**src/rtl/amo_pkg.sv**
```systemverilog
`default_nettype none
// ============================================================================
// Module      : amo_pkg
// Description : Shared definitions for the AMO read-modify-write sequencer:
//               AMO function codes, FSM state encoding and a helper that
//               tells whether a function code uses a signed comparison.
// Revision    : 1.0 - initial release
// ============================================================================
package amo_pkg;

  // AMO function codes; every code not listed here is a SWAP
  localparam logic [4:0] AMO_ADD  = 5'd8;
  localparam logic [4:0] AMO_XOR  = 5'd9;
  localparam logic [4:0] AMO_OR   = 5'd10;
  localparam logic [4:0] AMO_AND  = 5'd11;
  localparam logic [4:0] AMO_MIN  = 5'd12;
  localparam logic [4:0] AMO_MAX  = 5'd13;
  localparam logic [4:0] AMO_MINU = 5'd14;
  localparam logic [4:0] AMO_MAXU = 5'd15;

  typedef enum logic [2:0] {
    S_IDLE    = 3'd0,
    S_RD_REQ  = 3'd1,
    S_RD_WAIT = 3'd2,
    S_WR_REQ  = 3'd3,
    S_RESP    = 3'd4
  } amo_state_e;

  function automatic logic is_signed_cmp(input logic [4:0] fn);
    return (fn == AMO_MIN) || (fn == AMO_MAX);
  endfunction

endpackage
`default_nettype wire

```
**src/rtl/amo_alu.sv**
```systemverilog
`default_nettype none
// ============================================================================
// Module      : amo_alu
// Description : Purely combinational 32-bit AMO ALU.
//               a_i      : old memory word
//               b_i      : store operand
//               fn_i     : AMO function code
//               result_o : new memory word
//               MIN/MAX ties return the old word.
// Revision    : 1.0 - initial release
// ============================================================================
module amo_alu
  import amo_pkg::*;
(
  input  logic [31:0] a_i,
  input  logic [31:0] b_i,
  input  logic [4:0]  fn_i,
  output logic [31:0] result_o
);

  logic w_signed;
  logic w_b_lt_a;
  logic w_a_lt_b;

  // For signed compares with differing signs, the operand with bit31 set
  // is the smaller one; otherwise a plain unsigned compare is exact.
  always_comb begin
    w_signed = is_signed_cmp(fn_i) && (a_i[31] != b_i[31]);
    if (w_signed) begin
      w_b_lt_a = b_i[31];
      w_a_lt_b = a_i[31];
    end else begin
      w_b_lt_a = (b_i < a_i);
      w_a_lt_b = (a_i < b_i);
    end
  end

  always_comb begin
    result_o = b_i;
    case (fn_i)
      AMO_ADD:  result_o = a_i + b_i;
      AMO_XOR:  result_o = a_i ^ b_i;
      AMO_OR:   result_o = a_i | b_i;
      AMO_AND:  result_o = a_i & b_i;
      AMO_MIN,
      AMO_MINU: result_o = w_b_lt_a ? b_i : a_i;
      AMO_MAX,
      AMO_MAXU: result_o = w_a_lt_b ? b_i : a_i;
      default:  result_o = b_i;
    endcase
  end

endmodule
`default_nettype wire

```
**src/rtl/amo_rmw_sequencer.sv**
```systemverilog
`default_nettype none
// ============================================================================
// Module      : amo_rmw_sequencer
// Description : Read-modify-write controller for 32-bit atomic memory ops.
//               Accepts one AMO request, reads the old word, computes the new
//               word with amo_alu, writes it back and returns the old word.
//               The memory port is locked from read request to write request.
//   Ports:
//     clock/reset          : clock, synchronous active-high reset
//     req_*                : AMO request (valid/ready, addr, data, fn)
//     mem_rd_*             : read request channel (valid/ready, addr)
//     mem_rdata*           : read data return pulse with error flag
//     mem_wr_*             : write request channel (valid/ready, addr, data)
//     resp_*               : response (valid/ready, old word, error)
//     mem_lock, busy       : port reservation and activity status
// Revision    : 1.0 - initial release
// ============================================================================
module amo_rmw_sequencer
  import amo_pkg::*;
#(
  parameter int ADDR_W = 32,
  parameter int DATA_W = 32
) (
  input  logic              clock,
  input  logic              reset,
  input  logic              req_valid,
  output logic              req_ready,
  input  logic [ADDR_W-1:0] req_addr,
  input  logic [DATA_W-1:0] req_data,
  input  logic [4:0]        req_fn,
  output logic              mem_lock,
  output logic              mem_rd_valid,
  input  logic              mem_rd_ready,
  output logic [ADDR_W-1:0] mem_rd_addr,
  input  logic              mem_rdata_valid,
  input  logic [DATA_W-1:0] mem_rdata,
  input  logic              mem_rdata_err,
  output logic              mem_wr_valid,
  input  logic              mem_wr_ready,
  output logic [ADDR_W-1:0] mem_wr_addr,
  output logic [DATA_W-1:0] mem_wr_data,
  output logic              resp_valid,
  input  logic              resp_ready,
  output logic [DATA_W-1:0] resp_data,
  output logic              resp_err,
  output logic              busy
);

  if (DATA_W != 32) begin : g_bad_data_w
    $error("amo_rmw_sequencer: DATA_W must be 32");
  end

  amo_state_e        state_q;
  logic [ADDR_W-1:0] addr_q;
  logic [DATA_W-1:0] data_q;
  logic [4:0]        fn_q;
  logic [DATA_W-1:0] old_q;
  logic [DATA_W-1:0] new_q;
  logic              resp_err_q;
  logic              req_ready_q;
  logic              rd_valid_q;
  logic              wr_valid_q;
  logic              resp_valid_q;
  logic              lock_q;
  logic              busy_q;
  logic [DATA_W-1:0] alu_new_d;

  // Operand a is taken straight from the read return so the new word can be
  // registered in the same cycle the old word arrives.
  amo_alu u_alu (
    .a_i      (mem_rdata),
    .b_i      (data_q),
    .fn_i     (fn_q),
    .result_o (alu_new_d)
  );

  // Outputs are registered and updated together with the state so each
  // valid is held with a constant payload until its ready is seen.
  always_ff @(posedge clock) begin
    if (reset) begin
      state_q      <= S_IDLE;
      addr_q       <= '0;
      data_q       <= '0;
      fn_q         <= '0;
      old_q        <= '0;
      new_q        <= '0;
      resp_err_q   <= 1'b0;
      req_ready_q  <= 1'b1;
      rd_valid_q   <= 1'b0;
      wr_valid_q   <= 1'b0;
      resp_valid_q <= 1'b0;
      lock_q       <= 1'b0;
      busy_q       <= 1'b0;
    end else begin
      unique case (state_q)
        S_IDLE: begin
          if (req_valid) begin
            addr_q      <= req_addr;
            data_q      <= req_data;
            fn_q        <= req_fn;
            req_ready_q <= 1'b0;
            busy_q      <= 1'b1;
            rd_valid_q  <= 1'b1;
            lock_q      <= 1'b1;
            state_q     <= S_RD_REQ;
          end
        end
        S_RD_REQ: begin
          if (mem_rd_ready) begin
            rd_valid_q <= 1'b0;
            state_q    <= S_RD_WAIT;
          end
        end
        S_RD_WAIT: begin
          if (mem_rdata_valid) begin
            old_q <= mem_rdata;
            if (mem_rdata_err) begin
              // Abort: release the port and respond without writing
              resp_err_q   <= 1'b1;
              resp_valid_q <= 1'b1;
              lock_q       <= 1'b0;
              state_q      <= S_RESP;
            end else begin
              new_q      <= alu_new_d;
              wr_valid_q <= 1'b1;
              state_q    <= S_WR_REQ;
            end
          end
        end
        S_WR_REQ: begin
          if (mem_wr_ready) begin
            wr_valid_q   <= 1'b0;
            lock_q       <= 1'b0;
            resp_valid_q <= 1'b1;
            state_q      <= S_RESP;
          end
        end
        S_RESP: begin
          if (resp_ready) begin
            resp_valid_q <= 1'b0;
            resp_err_q   <= 1'b0;
            req_ready_q  <= 1'b1;
            busy_q       <= 1'b0;
            state_q      <= S_IDLE;
          end
        end
        default: begin
          resp_err_q   <= 1'b0;
          req_ready_q  <= 1'b1;
          rd_valid_q   <= 1'b0;
          wr_valid_q   <= 1'b0;
          resp_valid_q <= 1'b0;
          lock_q       <= 1'b0;
          busy_q       <= 1'b0;
          state_q      <= S_IDLE;
        end
      endcase
    end
  end

  assign req_ready    = req_ready_q;
  assign mem_lock     = lock_q;
  assign mem_rd_valid = rd_valid_q;
  assign mem_rd_addr  = addr_q;
  assign mem_wr_valid = wr_valid_q;
  assign mem_wr_addr  = addr_q;
  assign mem_wr_data  = new_q;
  assign resp_valid   = resp_valid_q;
  assign resp_data    = old_q;
  assign resp_err     = resp_err_q;
  assign busy         = busy_q;

endmodule
`default_nettype wire

```
**config.mk**
```make
export PLATFORM = ihp-sg13g2
export DESIGN_NAME = amo_rmw_sequencer
export DESIGN_NICKNAME = d
export VERILOG_FILES = /design/src/rtl/amo_pkg.sv /design/src/rtl/amo_alu.sv /design/src/rtl/amo_rmw_sequencer.sv
export SDC_FILE = /design/constraint.sdc
export NUM_CORES = 1
export LEC_CHECK = 0
export BUFFER_PORTS_ARGS = -buffer_cell sg13g2_buf_4
export CORE_UTILIZATION = 45
export DETAILED_ROUTE_END_ITERATION = 16
export GPL_TIMING_DRIVEN = 0
export PLACE_DENSITY = 0.66
export RECOVER_POWER = 25
export SYNTH_ARGS = -nofsm -noshare
export SYNTH_HDL_FRONTEND = slang
export SYNTH_SLANG_ARGS = --single-unit
```
**constraint.sdc**
```tcl
create_clock -name clock -period 4.4 [get_ports clock]
set_clock_uncertainty 0.1 [all_clocks]
set_input_delay 0.22 -clock clock [delete_from_list [all_inputs] [get_ports clock]]
set_output_delay 0.22 -clock clock [all_outputs]
set_load 0.02 [all_outputs]
```
**ihp-sg13g2_excerpts/config.mk**
```make
# From ihp-sg13g2/config.mk (excerpt)
# A value set with ?= is a default, which the design's own settings replace.
export DONT_USE_CELLS += \
sg13g2_lgcp_1 \
sg13g2_sighold \
sg13g2_slgcp_1 \
sg13g2_dfrbp_2
export CORE_MARGIN ?= 17.5
export PLACE_DENSITY ?= 0.65
export MIN_ROUTING_LAYER    ?= Metal2
export MAX_ROUTING_LAYER    ?= Metal5
```
**ihp-sg13g2_excerpts/tech.lef**
```lef
# From ihp-sg13g2/lef/sg13g2_tech.lef (excerpt)
LAYER Metal1
  TYPE ROUTING ;
  DIRECTION HORIZONTAL ;
  PITCH 0.42 ;
  WIDTH 0.16 ;
END Metal1
LAYER Metal2
  TYPE ROUTING ;
  DIRECTION VERTICAL ;
  PITCH 0.48 ;
  WIDTH 0.20 ;
END Metal2
LAYER Metal3
  TYPE ROUTING ;
  DIRECTION HORIZONTAL ;
  PITCH 0.42 ;
  WIDTH 0.20 ;
END Metal3
LAYER Metal4
  TYPE ROUTING ;
  DIRECTION VERTICAL ;
  PITCH 0.48 ;
  WIDTH 0.20 ;
END Metal4
LAYER Metal5
  TYPE ROUTING ;
  DIRECTION HORIZONTAL ;
  PITCH 0.42 ;
  WIDTH 0.20 ;
END Metal5
# From ihp-sg13g2/lef/sg13g2_stdcell.lef (excerpt)
SITE CoreSite
  CLASS CORE ;
  SIZE 0.48 BY 3.78 ;
END CoreSite
```
**ihp-sg13g2_excerpts/setRC.tcl**
```tcl
# From ihp-sg13g2/setRC.tcl (excerpt)
# Resistance in kohm and capacitance in pF, per um of wire. Final timing uses extracted values instead.
set_layer_rc -layer Metal2 -resistance 2.53519E-03 -capacitance 1.69121E-04
set_layer_rc -layer Metal3 -resistance 1.54329E-03 -capacitance 1.82832E-04
set_layer_rc -layer Metal4 -resistance 6.31424E-04 -capacitance 1.66454E-04
set_layer_rc -layer Metal5 -resistance 6.84051E-04 -capacitance 8.57431E-05
set_wire_rc -signal -resistance 2.07259E-03 -capacitance 1.73072E-04
set_wire_rc -clock -resistance 2.48603E-03 -capacitance 1.44812E-04
```
**ihp-sg13g2_excerpts/cells.lib**
```liberty
/* An excerpt, not the whole library; the values are those that the flow read. Cells: for some kinds
   of gate, the type with the most instances after synthesis of the first run. It also covers part
   of the worst setup path after synthesis of the first run. Delay tables are given for some arcs of
   that path, cut to the rows and columns near its slews and loads. Of an arc's conditions, only
   those that set its delay on the path are kept. Everything else is left out. */
/* ihp-sg13g2/lib/sg13g2_stdcell_typ_1p20V_25C.lib */
library (sg13g2_stdcell_typ_1p20V_25C) {
  delay_model : table_lookup;
  capacitive_load_unit (1,pf);
  leakage_power_unit : "1pW";
  time_unit : "1ns";
  voltage_unit : "1V";
  input_threshold_pct_fall : 50;
  input_threshold_pct_rise : 50;
  nom_temperature : 25;
  nom_voltage : 1.2;
  output_threshold_pct_fall : 50;
  output_threshold_pct_rise : 50;
  slew_lower_threshold_pct_fall : 20;
  slew_lower_threshold_pct_rise : 20;
  slew_upper_threshold_pct_fall : 80;
  slew_upper_threshold_pct_rise : 80;
  operating_conditions (sg13g2_stdcell_typ_1p20V_25C) {
    process : 1;
    temperature : 25;
    voltage : 1.2;
  }
  lu_table_template (TIMING_DELAY_7x7ds1) {
    variable_1 : input_net_transition;
    variable_2 : total_output_net_capacitance;
  }
  cell (sg13g2_a21o_1) {
    area : 12.7008;
    pin (X) {
      direction : "output";
      function : "((A1*A2)+B1)";
      max_capacitance : 0.3;
      timing () {
        related_pin : "A2";
        timing_sense : positive_unate;
        timing_type : combinational;
        when : "!B1";
        cell_fall (TIMING_DELAY_7x7ds1) {
          index_1 ("0.0186, 0.0966");
          index_2 ("0.001, 0.0234");
          values ( \
            "0.100553, 0.165033", \
            "0.131804, 0.196942" \
          );
        }
      }
    }
    pin (A1) {
      direction : "input";
      capacitance : 0.00271758;
    }
    pin (A2) {
      direction : "input";
      capacitance : 0.00280734;
    }
    pin (B1) {
      direction : "input";
      capacitance : 0.00263163;
    }
  }
  cell (sg13g2_a21oi_1) {
    area : 9.072;
    cell_leakage_power : 114.477;
    pin (Y) {
      direction : "output";
      function : "!((A1*A2)+B1)";
      max_capacitance : 0.3;
    }
    pin (A1) {
      direction : "input";
      capacitance : 0.00301392;
    }
    pin (A2) {
      direction : "input";
      capacitance : 0.00304949;
    }
    pin (B1) {
      direction : "input";
      capacitance : 0.00287829;
    }
  }
  cell (sg13g2_and2_1) {
    area : 9.072;
    pin (X) {
      direction : "output";
      function : "(A*B)";
      max_capacitance : 0.3;
      timing () {
        related_pin : "B";
        timing_sense : positive_unate;
        timing_type : combinational;
        cell_rise (TIMING_DELAY_7x7ds1) {
          index_1 ("0.0186, 0.0966");
          index_2 ("0.001, 0.0234, 0.039");
          values ( \
            "0.0708644, 0.139707, 0.183297", \
            "0.101782, 0.171414, 0.21506" \
          );
        }
      }
    }
    pin (A) {
      direction : "input";
      capacitance : 0.00254256;
    }
    pin (B) {
      direction : "input";
      capacitance : 0.00253612;
    }
  }
  cell (sg13g2_buf_1) {
    area : 7.2576;
    pin (X) {
      direction : "output";
      function : "A";
      max_capacitance : 0.3;
      timing () {
        related_pin : "A";
        timing_sense : positive_unate;
        timing_type : combinational;
        cell_fall (TIMING_DELAY_7x7ds1) {
          index_1 ("0.0186, 0.0966, 0.174");
          index_2 ("0.001, 0.0234, 0.039");
          values ( \
            "0.0526983, 0.107891, 0.142774", \
            "0.0854813, 0.142136, 0.177085", \
            "0.105421, 0.163464, 0.198522" \
          );
        }
      }
    }
    pin (A) {
      direction : "input";
      capacitance : 0.00226339;
    }
  }
  cell (sg13g2_dfrbpq_1) {
    area : 48.9888;
    cell_leakage_power : 510.516;
    pin (Q) {
      direction : "output";
      function : "IQ";
      max_capacitance : 0.3;
    }
    pin (CLK) {
      direction : "input";
      capacitance : 0.00276968;
    }
    pin (D) {
      direction : "input";
      capacitance : 0.00141962;
    }
    pin (RESET_B) {
      direction : "input";
      capacitance : 0.00508666;
    }
    ff (IQ,IQN) {
      clear : "RESET_B'";
      clocked_on : "CLK";
      next_state : "D";
    }
  }
  cell (sg13g2_nand2_1) {
    area : 7.2576;
    cell_leakage_power : 81.2456;
    pin (Y) {
      direction : "output";
      function : "!(A*B)";
      max_capacitance : 0.3;
    }
    pin (A) {
      direction : "input";
      capacitance : 0.00288593;
    }
    pin (B) {
      direction : "input";
      capacitance : 0.00297812;
    }
  }
  cell (sg13g2_nand4_1) {
    area : 10.8864;
    pin (Y) {
      direction : "output";
      function : "!(A*B*C*D)";
      max_capacitance : 0.3;
      timing () {
        related_pin : "D";
        timing_sense : negative_unate;
        timing_type : combinational;
        cell_rise (TIMING_DELAY_7x7ds1) {
          index_1 ("0.0186, 0.0966");
          index_2 ("0.001, 0.0234");
          values ( \
            "0.0341768, 0.100116", \
            "0.0675785, 0.143957" \
          );
        }
      }
    }
    pin (A) {
      direction : "input";
      capacitance : 0.00287103;
    }
    pin (B) {
      direction : "input";
      capacitance : 0.00301034;
    }
    pin (C) {
      direction : "input";
      capacitance : 0.00302907;
    }
    pin (D) {
      direction : "input";
      capacitance : 0.00299934;
    }
  }
  cell (sg13g2_o21ai_1) {
    area : 9.072;
    cell_leakage_power : 126.64;
    pin (Y) {
      direction : "output";
      function : "!((A1+A2)*B1)";
      max_capacitance : 0.3;
      timing () {
        related_pin : "B1";
        timing_sense : negative_unate;
        timing_type : combinational;
        when : "(!A1 * A2)";
        cell_fall (TIMING_DELAY_7x7ds1) {
          index_1 ("0.0186, 0.0966");
          index_2 ("0.001, 0.0234");
          values ( \
            "0.0305325, 0.125421", \
            "0.0513187, 0.164905" \
          );
        }
      }
    }
    pin (A1) {
      direction : "input";
      capacitance : 0.00337155;
    }
    pin (A2) {
      direction : "input";
      capacitance : 0.0033406;
    }
    pin (B1) {
      direction : "input";
      capacitance : 0.00320963;
    }
  }
  cell (sg13g2_or4_1) {
    area : 14.5152;
    pin (X) {
      direction : "output";
      function : "(A+B+C+D)";
      max_capacitance : 0.3;
      timing () {
        related_pin : "A";
        timing_sense : positive_unate;
        timing_type : combinational;
        cell_fall (TIMING_DELAY_7x7ds1) {
          index_1 ("0.0186, 0.0966, 0.174");
          index_2 ("0.001, 0.0234");
          values ( \
            "0.186325, 0.273292", \
            "0.21251, 0.299456", \
            "0.231399, 0.318971" \
          );
        }
      }
    }
    pin (A) {
      direction : "input";
      capacitance : 0.00258785;
    }
    pin (B) {
      direction : "input";
      capacitance : 0.00249715;
    }
    pin (C) {
      direction : "input";
      capacitance : 0.00246439;
    }
    pin (D) {
      direction : "input";
      capacitance : 0.00238229;
    }
  }
  cell (sg13g2_xor2_1) {
    area : 14.5152;
    pin (X) {
      direction : "output";
      function : "(A^B)";
      max_capacitance : 0.3;
      timing () {
        related_pin : "A";
        timing_sense : positive_unate;
        timing_type : combinational;
        when : "!B";
        cell_fall (TIMING_DELAY_7x7ds1) {
          index_1 ("0.0186, 0.0966");
          index_2 ("0.001, 0.0234, 0.039");
          values ( \
            "0.0876569, 0.14919, 0.184604", \
            "0.116582, 0.179129, 0.214719" \
          );
        }
      }
    }
    pin (A) {
      direction : "input";
      capacitance : 0.00574527;
    }
    pin (B) {
      direction : "input";
      capacitance : 0.00513561;
    }
  }
}
```
Word level (Yosys, flattened, before mapping)
Cells that the tools add are included.
{"block": "totals", "out_inout_bits": 135, "latch_bits": 0, "romBits": 0, "in_bits": 109, "ff_bits": 143, "n_memories": 0, "ram_bits": 0}
{"block": "op_classes", "magnitude_cmp": 2, "div": 0, "reduce_logical": 21, "bitwise": 10, "n_shift": 0, "addsub": 1, "mux": 32, "mul": 0, "n_eq_ne": 20}
{"op": "32-bit one-hot mux with 6 select lines", "n": 1}
{"op": "32-bit < comparator", "n": 2}
{"op": "32-bit 2-to-1 mux", "n": 2}
{"op": "5-bit by 4-bit == test with 1-bit output, second input constant", "n": 8}
{"op": "32-bit adder", "n": 1}
{"op": "32-bit AND", "n": 1}
{"op": "32-bit bitwise OR", "n": 1}
{"op": "32-bit bitwise XOR", "n": 1}
{"op": "3-bit 2-to-1 mux", "n": 6}
{"op": "1-bit 2-to-1 mux", "n": 15}
{"op": "1-bit one-hot mux with 3 select lines", "n": 5}
{"op": "3-bit one-hot mux with 5 select lines", "n": 1}
{"op": "5-bit AND reduction", "n": 3}
{"op": "2-bit inequality test, second input constant", "n": 7}
{"op": "3-bit OR reduction", "n": 4}
{"op": "3-bit AND reduction", "n": 3}
{"op": "1-bit one-hot mux with 4 select lines", "n": 2}
{"op": "4-bit AND reduction", "n": 2}
{"op": "2-bit OR reduction", "n": 4}
{"op": "1-bit inverter", "n": 7}
{"op": "3-bit by 2-bit == test with 1-bit output, second input constant", "n": 2}
{"op": "2-bit AND reduction", "n": 2}
{"op": "3-bit by 1-bit == test with 1-bit output, second input constant", "n": 1}
{"op": "3-bit == test, second input constant", "n": 1}
{"op": "other kinds (4)", "n": 4}

Longest topological paths before layout
Gate-level depths: netlist of the first run.
{"block": "depth", "ltp_word": 6, "ltp_mapped": 16, "depth_no_buf": 12}

Cells and area by module
A second synthesis of the first run with hierarchy kept.
{"block": "hier_totals", "cells_unflattened": 1556, "area_unflattened_um2": 20065.4}
{"module": "amo_rmw_sequencer", "area_each_um2": 11909.7, "cells_per_inst": 691, "n_inst": 1}
{"module": "amo_alu", "area_each_um2": 8155.7, "cells_per_inst": 865, "n_inst": 1}

Worst setup path before layout of the first run
OpenSTA, ideal clock, no wires.
{"block": "synth_timing", "path_type": "in2reg", "start": "input mem_rdata[12]", "end": "register new_q[29] (netlist: mem_wr_data[29])", "setup_ns": 0.121, "arrival_time_ns": 1.857, "cell_stages": 16, "slack_ns": 2.322, "required_ns": 4.179, "path_cell_list": "buf_4 -> xor2_1 -> or4_1 -> a21oi_1 -> a221oi_1 -> or4_1 -> a21o_1 -> buf_1 -> a21o_2 -> nand4_1 -> buf_4 -> and2_1 -> buf_4 -> o21ai_1 -> a221oi_1 -> nor2_1"}
{"block": "synth_via", "elab_chain_len": 4}
{"item": "start: declaration", "line": "amo_rmw_sequencer.sv:36", "source": "input logic [DATA_W-1:0] mem_rdata,"}
{"item": "32-bit < comparator, on equally long branches", "line": "amo_alu.sv:34, amo_alu.sv:33"}
{"item": "1-bit 2-to-1 mux", "line": "amo_alu.sv:29", "source": "if (w_signed) begin"}
{"item": "32-bit 2-to-1 mux, on equally long branches", "line": "amo_alu.sv:48, amo_alu.sv:46"}
{"item": "32-bit one-hot mux with 6 select lines (*)", "line": "amo_alu.sv:40", "source": "case (fn_i)"}
{"item": "end signal: assignment", "line": "amo_rmw_sequencer.sv:124", "source": "new_q <= alu_new_d;"}
{"item": "end: declaration", "line": "amo_rmw_sequencer.sv:58", "source": "logic [DATA_W-1:0] new_q;"}
Every way passes the cells marked *; elsewhere a longest branch is shown, timed or not.
A chain may end at the register's enable or synchronous reset.

Final worst setup path of the first run
{"block": "layout_timing", "start": "register data_q[31]", "end": "register new_q[30] (netlist: mem_wr_data[30])"}
{"block": "layout_via", "elab_chain_len": 5}
{"item": "start: declaration", "line": "amo_rmw_sequencer.sv:55", "source": "logic [DATA_W-1:0] data_q;"}
{"item": "start signal: assignment", "line": "amo_rmw_sequencer.sv:99", "source": "data_q <= req_data;"}
{"item": "parallel branches: the longest is 4 deep, another holds 32-bit < comparator"}
{"item": "32-bit one-hot mux with 6 select lines (*)", "line": "amo_alu.sv:40"}
Every way passes the cells marked *.

Use of the excerpt's cells after synthesis of the first run
{"cell": "nand2_1", "n": 268, "area_um2": 1945.0}
{"cell": "a21oi_1", "n": 211, "area_um2": 1914.2}
{"cell": "dfrbpq_1", "n": 143, "area_um2": 7005.4}
{"cell": "o21ai_1", "n": 141, "area_um2": 1279.2}
{"cell": "buf_1", "n": 124, "area_um2": 899.9}
{"cell": "a21o_1", "n": 34, "area_um2": 431.8}
{"cell": "xor2_1", "n": 24, "area_um2": 348.4}
{"cell": "nand4_1", "n": 16, "area_um2": 174.2}
{"cell": "and2_1", "n": 13, "area_um2": 117.9}
{"cell": "or4_1", "n": 3, "area_um2": 43.5}
{"cell": "other types (30)", "n": 485, "area_um2": 5073.9}
{"cell": "all cells", "n": 1462, "area_um2": 19233.4}

Slew, load and delay along the worst setup path after synthesis of the first run
OpenSTA, ideal clock, no wires.
{"block": "synth_launch", "path_type": "in2reg", "input_arrival_ns": 0.2200}
{"cell": "buf_4", "pins": "A to X", "edges": "fall to fall", "input_slew_ns": 0.0000, "fanout": 9, "load_cap_pF": 0.0286, "cell_delay_ns": 0.0726}
{"cell": "xor2_1", "pins": "A to X", "edges": "fall to fall", "input_slew_ns": 0.0359, "fanout": 3, "load_cap_pF": 0.0083, "cell_delay_ns": 0.1143}
{"cell": "or4_1", "pins": "B to X", "edges": "fall to fall", "input_slew_ns": 0.0728, "fanout": 1, "load_cap_pF": 0.0028, "cell_delay_ns": 0.2068}
{"cell": "a21oi_1", "pins": "B1 to Y", "edges": "fall to rise", "input_slew_ns": 0.0416, "fanout": 2, "load_cap_pF": 0.0059, "cell_delay_ns": 0.0818}
{"cell": "a221oi_1", "pins": "C1 to Y", "edges": "rise to fall", "input_slew_ns": 0.0785, "fanout": 1, "load_cap_pF": 0.0026, "cell_delay_ns": 0.0492}
{"cell": "or4_1", "pins": "A to X", "edges": "fall to fall", "input_slew_ns": 0.0705, "fanout": 1, "load_cap_pF": 0.0028, "cell_delay_ns": 0.2106}
{"cell": "a21o_1", "pins": "A2 to X", "edges": "fall to fall", "input_slew_ns": 0.0414, "fanout": 1, "load_cap_pF": 0.0022, "cell_delay_ns": 0.1133}
{"cell": "buf_1", "pins": "A to X", "edges": "fall to fall", "input_slew_ns": 0.0255, "fanout": 5, "load_cap_pF": 0.0140, "cell_delay_ns": 0.0878}
{"cell": "a21o_2", "pins": "A1 to X", "edges": "fall to fall", "input_slew_ns": 0.0525, "fanout": 3, "load_cap_pF": 0.0086, "cell_delay_ns": 0.1423}
{"cell": "nand4_1", "pins": "D to Y", "edges": "fall to rise", "input_slew_ns": 0.0395, "fanout": 1, "load_cap_pF": 0.0039, "cell_delay_ns": 0.0519}
{"cell": "buf_4", "pins": "A to X", "edges": "rise to rise", "input_slew_ns": 0.0526, "fanout": 5, "load_cap_pF": 0.0152, "cell_delay_ns": 0.1007}
{"cell": "and2_1", "pins": "B to X", "edges": "rise to rise", "input_slew_ns": 0.0339, "fanout": 1, "load_cap_pF": 0.0039, "cell_delay_ns": 0.0858}
{"cell": "buf_4", "pins": "A to X", "edges": "rise to rise", "input_slew_ns": 0.0301, "fanout": 4, "load_cap_pF": 0.0128, "cell_delay_ns": 0.0867}
{"cell": "o21ai_1", "pins": "B1 to Y", "edges": "rise to fall", "input_slew_ns": 0.0308, "fanout": 1, "load_cap_pF": 0.0030, "cell_delay_ns": 0.0423}
{"cell": "a221oi_1", "pins": "A2 to Y", "edges": "fall to rise", "input_slew_ns": 0.0388, "fanout": 1, "load_cap_pF": 0.0030, "cell_delay_ns": 0.1442}
{"cell": "nor2_1", "pins": "B to Y", "edges": "rise to fall", "input_slew_ns": 0.1076, "fanout": 1, "load_cap_pF": 0.0014, "cell_delay_ns": 0.0463}
{"block": "synth_path_end", "arrival_time_ns": 1.8565, "required_ns": 4.1789, "slack_ns": 2.3223}

==> results of run 1 <==
-- logic make-up (layout without fill, tap and decap cells) --
family,count (synthesis),after routing
compound gates,457,457
xor+xnor,55,55
buf+inv,226,713
flops,143,143
mux,3,3
other cells,1,143
simple gates,577,577
-- power breakdown --
| group | internal (mW) | switching, mW |
|---|---|---|
| Clock | 1.09 | 0.515 |
| Sequential | 1.84 | 0.0231 |
| Combinational | 0.303 | 0.411 |
| Total | 3.23 | 0.949 |
-- per-stage QoR --
stage | setup slack [ns] | instances | area, µm² | power [mW] | hold WS, ns
global route | 1.05 | 2091 | 26800 | 4.33 | 0.0458
detailed placement | 1.30 | 1940 | 24300 | 2.54 | 0.181
global placement | 1.92 | 1823 | 23400 | 2.49 | 0.177
finish | 1.20 | 2091 | 26800 | 4.18 | 0.0452
floorplan | 2.32 | 1604 | 20300 | 2.26 | 0.193
CTS | 1.29 | 2089 | 27300 | 4.19 | 0.00494
-- registers in the layout, indices dropped and copies added, names as in the netlist, 3 cells and up --
signal	count
fn_q	5
state_q	3
data_q	32
resp_data	32
mem_wr_data	32
mem_rd_addr	32
-- area by class of cell --
type	count	area, µm²	share of cell area, %
multi-input combinational	1092	10100	37.8
sequential	143	7010	26.1
timing repair buffer	423	4950	18.5
buffer	190	1910	7.12
clock buffer	49	1500	5.61
tie	143	1040	3.87
inverter	36	196	0.731
clock inverter	15	81.6	0.305
-- cells in the final DEF, fill, tap and decap left out, drive strengths merged --
cell type    instances
xor2                24
or4                  3
dfrbpq             143
nand3b               7
dlygate4sd3         87
and3                 4
nand4               16
dlygate4sd2          2
nand2b              31
nor2b               22
tiehi              143
or2                 16
nor3                42
and4                 2
nor2               110
xnor2               31
a21o                35
nand2              269
buf                573
o21ai              141
and2                13
or3                  3
mux2                 3
inv                 51
a21oi              213
nor4                11
nand3               28
a221oi              41
a22oi               27
-- repair_timing --
action / in CTS / in global routing
endpoints found under the hold margin: 88 / 2
resized for setup: 0 / 0
hold buffers: 85 / 2
-- layer usage --
| layer | up-vias | part of all wire [%] | global-route usage (%) |
|---|---|---|---|
| Metal4 | 24 | 8.0 | 1.67 |
| Metal3 | 544 | 45 | 22.1 |
| Metal1 | 6174 | - | - |
| Metal5 | - | 0.48 | 0.173 |
| Metal2 | 5641 | 47 | 32.9 |
-- worst min-delay path, cell delays in order --
cell and delay [ns]:
buf_4 0.06, nand2_1 0.04, o21ai_1 0.05, nand3_1 0.05, a21oi_1 0.06
-- worst min path at each step --
stage,end,slack (ns)
2_1_floorplan,fn_q[4]$_SDFFE_PP0P_,0.19
5_1_grt,mem_wr_data[5]$_SDFFE_PP0P_,0.05
3_3_place_gp,resp_err$_SDFFE_PP0P_,0.18
6_report,state_q[0]$_SDFFE_PP0P_,0.05
3_5_place_dp,resp_err$_SDFFE_PP0P_,0.18
4_1_cts,resp_err$_SDFFE_PP0P_,0.005
==> flow_summary.ini, run 1 <==
[floorplanning]
initial_core_util_pct = 45.7
die_y_um = 242
die_area_um2 = 58400
die_x_um = 242
coreArea_um2 = 42100
core.rowCount = 54
taps = 0
io_pins = 244

[place]
gp_congestion = 0.605
dp_hpwl_um = 49200
port_buffers = 219

[outcome]
violations = max-fanout violations
status = finished, violations left

[sta]
setup_violations = 0
relSlewSlack_pct = 82.3
finalHoldViolCount = 0
fin_tns_setup_ns = 0
fanout_violations = 1
period_needed_ns = 3.20
max_clock_freq_ghz = 0.313
rsz0062_at_grt = false
worst-slew-pin-transition_ns = 0.444
finalMaxSlewViolations = 0
fin_crit_sh_pct = 72.6

[yosys]
synth.most_common_cell = nand2_1
synth_area_leaders = dfrbpq_1 (36%), nand2_1 (10%), a21oi_1 (10%)
synth_top_area_share_pct = 36.4
yosysSeqAreaShare_pct = 36.4
synthXorXnorAreaFrac_pct = 4.15
synth_mux_area_share_pct = 0.292
syn_inst = 1462
synth.largest_area_cell = dfrbpq_1
synth_compound_area_share_pct = 23.7
ys_types = 40
synthTopCellsByCount = nand2_1 (268), a21oi_1 (211), dfrbpq_1 (143)
ys.flop_type = dfrbpq_1
synth_area_per_cell_um2 = 13.2
synth-simple-area-share_pct = 24.5
ys_warn_count = 1
synth_comb_area_leader = simple AND/OR/NAND/NOR gates
syn_area_um2 = 19200
ys_seq_elements = 143

[finish]
fillers = 2284
finalNetCount = 2187
area_delta_synth_final_pct = 39.3
final_util_pct = 63.6
drive_above_1_share_pct = 13.0
diodes = 0

[run]
drv_cap = 0

[worst_setup_path]
r2r_start = data_q[31]$_SDFFE_PP0P_
cp_cell_sequence = buf_16 -> buf_1 -> xor2_1 -> or3_1 -> nor4_2 -> nand4_1 -> o21ai_1 -> a21oi_2 -> a21o_2 -> a21oi_1 -> buf_4 -> buf_1 -> buf_8 -> buf_1 -> a221oi_1 -> nand2b_1 -> nand3_1
crit_buf_inv = 6
rrSetupSlack_ns = 1.20
critPathSlowestCell = buf_1
crit_family = buffers and inverters
cp-endpoint = mem_wr_data[30]$_SDFFE_PP0P_
rr_endpoint = mem_wr_data[30]$_SDFFE_PP0P_
critical_path_class = register to register
crit_start = data_q[31]$_SDFFE_PP0P_
start_kind = register
crit_path_max_fanout = 8
crit_top_cell = buf_1
path_depth = 17
cpPeakStageDelay_ns = 0.28
required_ns = 4.56
r2r_cells = 17
crit_arrival_ns = 3.36
cp-end-kind = register

[hold_path]
hp-class = input port to register
whs_path_depth = 5
holdCritStartpoint = req_valid

[detailed_routing]
wl_per_cell_um = 29.7
drt-metal2-wl_um = 29100
drc_errors = 0
wl_metal3_um = 27700
vias = 12400
wirelength_um = 62000
drt_iter0_drc = 738
drt_pass1_iterations = 5
drtAntennaViolNets = 0
dr_wl_metal4_um = 4930
vias_per_cell = 5.92

[grt]
grt_pass1_wl_um = 92200
grt_max_degree = 17
grt_pass1_vias = 12500
grt_overflow = 0
groute.usage.overall_pct = 13.9
antenna_found_initial = 0

[clock_network]
path_clk_slew_ns = 0.03
root_buffer = buf_8
cts_buffer_depth = 3
cts_inserted_buffers = 49
cts.sinks = 143
clock_latency_ns = 0.39
cts_tree = done
cts_setup_buffers = 0
htree_levels = 5

[pwr]
leakage_nw = 1140
peakVddDrop_mv = 4.34
cellPowerDensity_nw_per_um2 = 156
(Power assumes the default switching activity.)
==> inputs of run 2 (changes only) <==
PLACE_DENSITY = 0.69   (was 0.66)
clock period = 2.71 ns   (was 4.4 ns; I/O delays follow)
==> run 2 against run 1 <==
Compared with the run above: cell area rose by 1.2%; the run still ends with max-fanout violations unresolved; largest power group unchanged; critical path type is now input port to register; utilization up 0.76 points; critical endpoint is now mem_wr_data[8]$_SDFFE_PP0P_; first-iteration DRC count grew 27%.
==> flow_summary.ini, run 2 (synthesized netlist as in run 1, its figures left out) <==
[detailed_routing]
drtAntennaViolNets = 0
vias = 12900
drt_iter0_drc = 934
vias_per_cell = 6.09
drc_errors = 0
wl_per_cell_um = 29.5
drt-metal2-wl_um = 28800
drt_pass1_iterations = 5
wl_metal3_um = 27700
wirelength_um = 62400
dr_wl_metal4_um = 5520

[grt]
grt_overflow = 0
grt_max_degree = 17
groute.usage.overall_pct = 14.0
grt_pass1_wl_um = 92900
grt_pass1_vias = 12700
antenna_found_initial = 0

[clock_network]
clock_latency_ns = 0.38
path_clk_slew_ns = 0.03
cts_tree = done
cts_buffer_depth = 3
root_buffer = buf_8
cts.sinks = 143
cts_inserted_buffers = 49
htree_levels = 5

[outcome]
violations = max-fanout violations
status = finished, violations left

[hold_path]
hp-class = input port to register

[sta]
finalHoldViolCount = 0
finalMaxSlewViolations = 0
fanout_violations = 1
worst-slew-pin-transition_ns = 0.426
period_needed_ns = 2.58
max_clock_freq_ghz = 0.388
fin_crit_sh_pct = 95.2
rsz0062_at_grt = false
fin_tns_setup_ns = 0
relSlewSlack_pct = 83.0
setup_violations = 0

[finish]
area_delta_synth_final_pct = 41.0
drive_above_1_share_pct = 13.6
layout_commonest_cell = buf_1
finalNetCount = 2209
diodes = 0
layout_common_cells = buf_1 (309), nand2_1 (267), a21oi_1 (210)

[worst_setup_path]
required_ns = 2.88
rrSetupSlack_ns = 0.14
critical_path_class = input port to register
start_kind = input port
crit_path_max_fanout = 8
cp-end-kind = register
crit_arrival_ns = 2.74

[floorplanning]
initial_core_util_pct = 45.7
coreArea_um2 = 42100
io_pins = 244
die_y_um = 242
taps = 0
die_area_um2 = 58400
die_x_um = 242
core.rowCount = 54

[pwr]
leakage_nw = 1130
cellPowerDensity_nw_per_um2 = 252
p_total_mw = 6.83
peakVddDrop_mv = 6.08

[run]
drv_cap = 0

[place]
port_buffers = 219
gp_congestion = 0.603
dp_hpwl_um = 48700
## run 2: worst max-delay path, cell delays in order
cell and delay (ns):
dlygate4sd3_1 0.35, buf_4 0.10, buf_1 0.16, xnor2_1 0.15, nand4_1 0.18, nor4_2 0.19, nand4_1 0.15, o21ai_1 0.19
a21oi_2 0.13, nand4_1 0.08, nand3_1 0.09, buf_2 0.14, buf_2 0.13, buf_1 0.20, o21ai_1 0.14, nand4_1 0.13
nor2b_1 0.10
## run 2: timing repair
item / in CTS / in global routing
resized for setup: 6 / 12
hold buffers: 97 / 0
hold endpoints to repair: 106 / 0
setup endpoints to repair: 19 / 22
setup buffers: 4 / 8
pin swaps: 4 / 12
## run 2: final timing paths
path / startpoint / end / depth (start not counted)
min: mem_rdata_valid / mem_wr_valid$_SDFFE_PP0P_ / 5
max: mem_rdata[28] / mem_wr_data[8]$_SDFFE_PP0P_ / 17
max reg2reg: data_q[31]$_SDFFE_PP0P_ / mem_wr_data[8]$_SDFFE_PP0P_ / 16
min reg2reg: resp_data[14]$_SDFFE_PP0P_ / resp_data[14]$_SDFFE_PP0P_ / 2
## run 2: cell type report
cell class,instances,area [µm²]
Tie cell,143,1040
Multi-Input combinational cell,1092,10100
Clock inverter,15,81.6
Clock buffer,49,1500
Timing Repair Buffer,445,5250
Buffer,190,1910
Fill cell,2248,15000
Inverter,36,196
Sequential cell,143,7010
## run 2: stage by stage
| step | setup slack [ns] | instance area (µm²) | hold slack [ns] | utilization (%) | std cells |
|---|---|---|---|---|---|
| 2_1_floorplan | 0.683 | 20300 | 0.141 | - | 1604 |
| 3_3_place_gp | 0.326 | 23400 | 0.180 | 55.6 | 1823 |
| 3_5_place_dp | -0.370 | 24300 | 0.182 | 57.7 | 1940 |
| 4_1_cts | 0.0364 | 27500 | 0.00551 | 65.3 | 2105 |
| 5_1_grt | 0.0118 | 27100 | 0.0260 | 64.4 | 2113 |
| 6_report | 0.131 | 27100 | 0.0285 | 64.4 | 2113 |
## run 2: power by group
part,internal (mW),switching [mW]
Clock,1.77,0.853
Sequential,2.98,0.0379
Combinational,0.513,0.673
## run 2: metal layers
metal	vias up	part of all wire (%)	global-route usage (%)
Metal1	6215	-	-
Metal5	-	0.71	0.287
Metal3	672	44	22.2
Metal4	32	8.8	1.62
Metal2	5953	46	33.0
==> inputs of run 3 (changes only) <==
GPL_TIMING_DRIVEN = default   (was 0)
PLACE_DENSITY = 0.66   (was 0.69)
clock period = 2.7 ns   (was 2.71 ns; I/O delays follow)
==> run 3 against run 2 <==
Compared with the run above: the flow still finishes with violations (max-fanout violations); non-clock buffer count shrank 121; sequential share of layout area grew 1.2 points; first-iteration DRC count shrank 34%; critical path depth shrank 1; sequential power grew 1%; highest routed layer unchanged; sequential cell count is the same; critical path type unchanged; clock power shrank 2%; via count shrank 9.3%; cell area shrank 4.5%.
==> flow_summary.ini, run 3 (synthesized netlist as in run 1, its figures left out) <==
[outcome]
status = finished, violations left
violations = max-fanout violations

[sta]
finalHoldViolCount = 0
worst_slack_ns = 0.205
relSlewSlack_pct = 81.1
max_clock_freq_ghz = 0.401
fin_tns_setup_ns = 0
fanout_violations = 1
finalMaxSlewViolations = 0
period_needed_ns = 2.49
setup_violations = 0
fin_crit_sh_pct = 92.4
rsz0062_at_grt = false
worst-slew-pin-transition_ns = 0.474

[pwr]
leakage_nw = 1190
peakVddDrop_mv = 5.33
cellPowerDensity_nw_per_um2 = 258

[worst_setup_path]
crit_arrival_ns = 2.64
cpPeakStageDelay_ns = 0.36
critical_path_class = input port to register
crit_path_max_fanout = 6
crit_buf_inv = 4
required_ns = 2.85
cp_cell_sequence = dlygate4sd3_1 -> buf_4 -> xnor2_1 -> nand4_1 -> nor4_2 -> nand4_1 -> o21ai_1 -> a21oi_2 -> a21o_2 -> a21oi_1 -> buf_1 -> buf_1 -> o21ai_1 -> nand2_1 -> a221oi_1 -> nor2_1
cp-end-kind = register
crit_family = buffers and inverters
start_kind = input port
critPathSlowestCell = dlygate4sd3_1

[grt]
grt_overflow = 0
grt_pass1_vias = 11800
antenna_found_initial = 0
grt_pass1_wl_um = 81900
grt_max_degree = 17
groute.usage.overall_pct = 11.9

[clock_network]
cts.sinks = 143
cts_resized = 0
cts_tree = done
cts_inserted_buffers = 49
htree_levels = 5
path_clk_slew_ns = 0.03
root_buffer = buf_8
clock_latency_ns = 0.37
cts_buffer_depth = 3

[floorplanning]
taps = 0
coreArea_um2 = 42100
die_x_um = 242
core.rowCount = 54
die_y_um = 242
initial_core_util_pct = 45.7
io_pins = 244
die_area_um2 = 58400

[detailed_routing]
vias = 11700
vias_per_cell = 5.86
wirelength_um = 52900
drt_pass1_iterations = 4
wl_per_cell_um = 26.6
drtAntennaViolNets = 0
drt-metal2-wl_um = 25900
drc_errors = 0
wl_metal3_um = 24400
drt_iter0_drc = 614
dr_wl_metal4_um = 2590

[place]
dp_hpwl_um = 41400
post-place-ws_ns = 0.306
port_buffers = 243
gp_congestion = 0.606

[finish]
layout_commonest_cell = nand2_1
layout_common_cells = nand2_1 (268), buf_1 (232), a21oi_1 (211)
diodes = 0
area_delta_synth_final_pct = 34.6
finalNetCount = 2088
drive_above_1_share_pct = 11.8
fillers = 2288

[hold_path]
hp-class = input port to register

[run]
drv_cap = 0
-- run 3: cell types whose count changed in the layout (fill, tap and decap cells not counted), sizes merged --
cell | before | now
buf | 585 | 459
dlygate4sd3 | 97 | 104
dlygate4sd2 | 2 | 0
-- run 3: worst reg2reg max path, delay by kind of cell (launching register included) --
family                    cells  stage delay (ns)
AOI/OAI and AO/OA             6             0.73
and+or+nand+nor               5             0.68
buffers and inverters         2             0.44
DFF                           1             0.20
xor gates and xnor gates      1             0.20
-- run 3: per-stage QoR --
| step | util, % | instance area [µm²] | power [mW] | hold WS (ns) | instances |
|---|---|---|---|---|---|
| 2_1_floorplan | - | 20300 | 3.69 | 0.141 | 1604 |
| 3_3_place_gp | 54.8 | 23100 | 4.01 | 0.179 | 1824 |
| 3_5_place_dp | 54.8 | 23100 | 4.02 | 0.183 | 1824 |
| 4_1_cts | 62.6 | 26400 | 6.71 | 0.00264 | 1992 |
| 5_1_grt | 61.4 | 25900 | 6.93 | 0.0257 | 1992 |
| 6_report | 61.4 | 25900 | 6.68 | 0.0295 | 1992 |
-- run 3: routing by layer --
layer,vias to the layer above,track usage [%],part of all wire (%)
Metal3,376,19.6,46
Metal1,5963,-,-
Metal2,5330,28.5,49
Metal4,2,0.441,4.9
Metal5,-,0,0.019
-- run 3: layout make-up --
cell class | instances | area [µm²] | area share [%]
inverters | 36 | 196 | 0.757
clock buffers | 49 | 1500 | 5.81
repair buffers | 514 | 5940 | 23.0
flip-flops and latches | 143 | 7010 | 27.1
clock inverters | 15 | 81.6 | 0.315
multi-input cells | 1092 | 10100 | 39.1
tie cells | 143 | 1040 | 4.01
-- run 3: what timing repair did --
action / in CTS / in global routing
hold buffers: 104 / 0
endpoints found under the hold margin: 113 / 0
setup buffers: 0 / 0
-- run 3: worst paths after layout --
path,from,to,slack (ns),depth (start not counted)
worst min-delay path,mem_rdata[10],resp_data[10]$_SDFFE_PP0P_,0.03,4
worst max-delay path,mem_rdata[29],mem_wr_data[29]$_SDFFE_PP0P_,0.21,16
worst max register to register,data_q[29]$_SDFFE_PP0P_,mem_wr_data[29]$_SDFFE_PP0P_,0.24,14
worst min register to register,resp_err$_SDFFE_PP0P_,resp_err$_SDFFE_PP0P_,0.19,2
-- run 3: power breakdown --
group | switching (mW) | internal (mW)
clock | 0.808 | 1.77
sequential | 0.0649 | 2.99
combinational | 0.588 | 0.450
total | 1.46 | 5.22
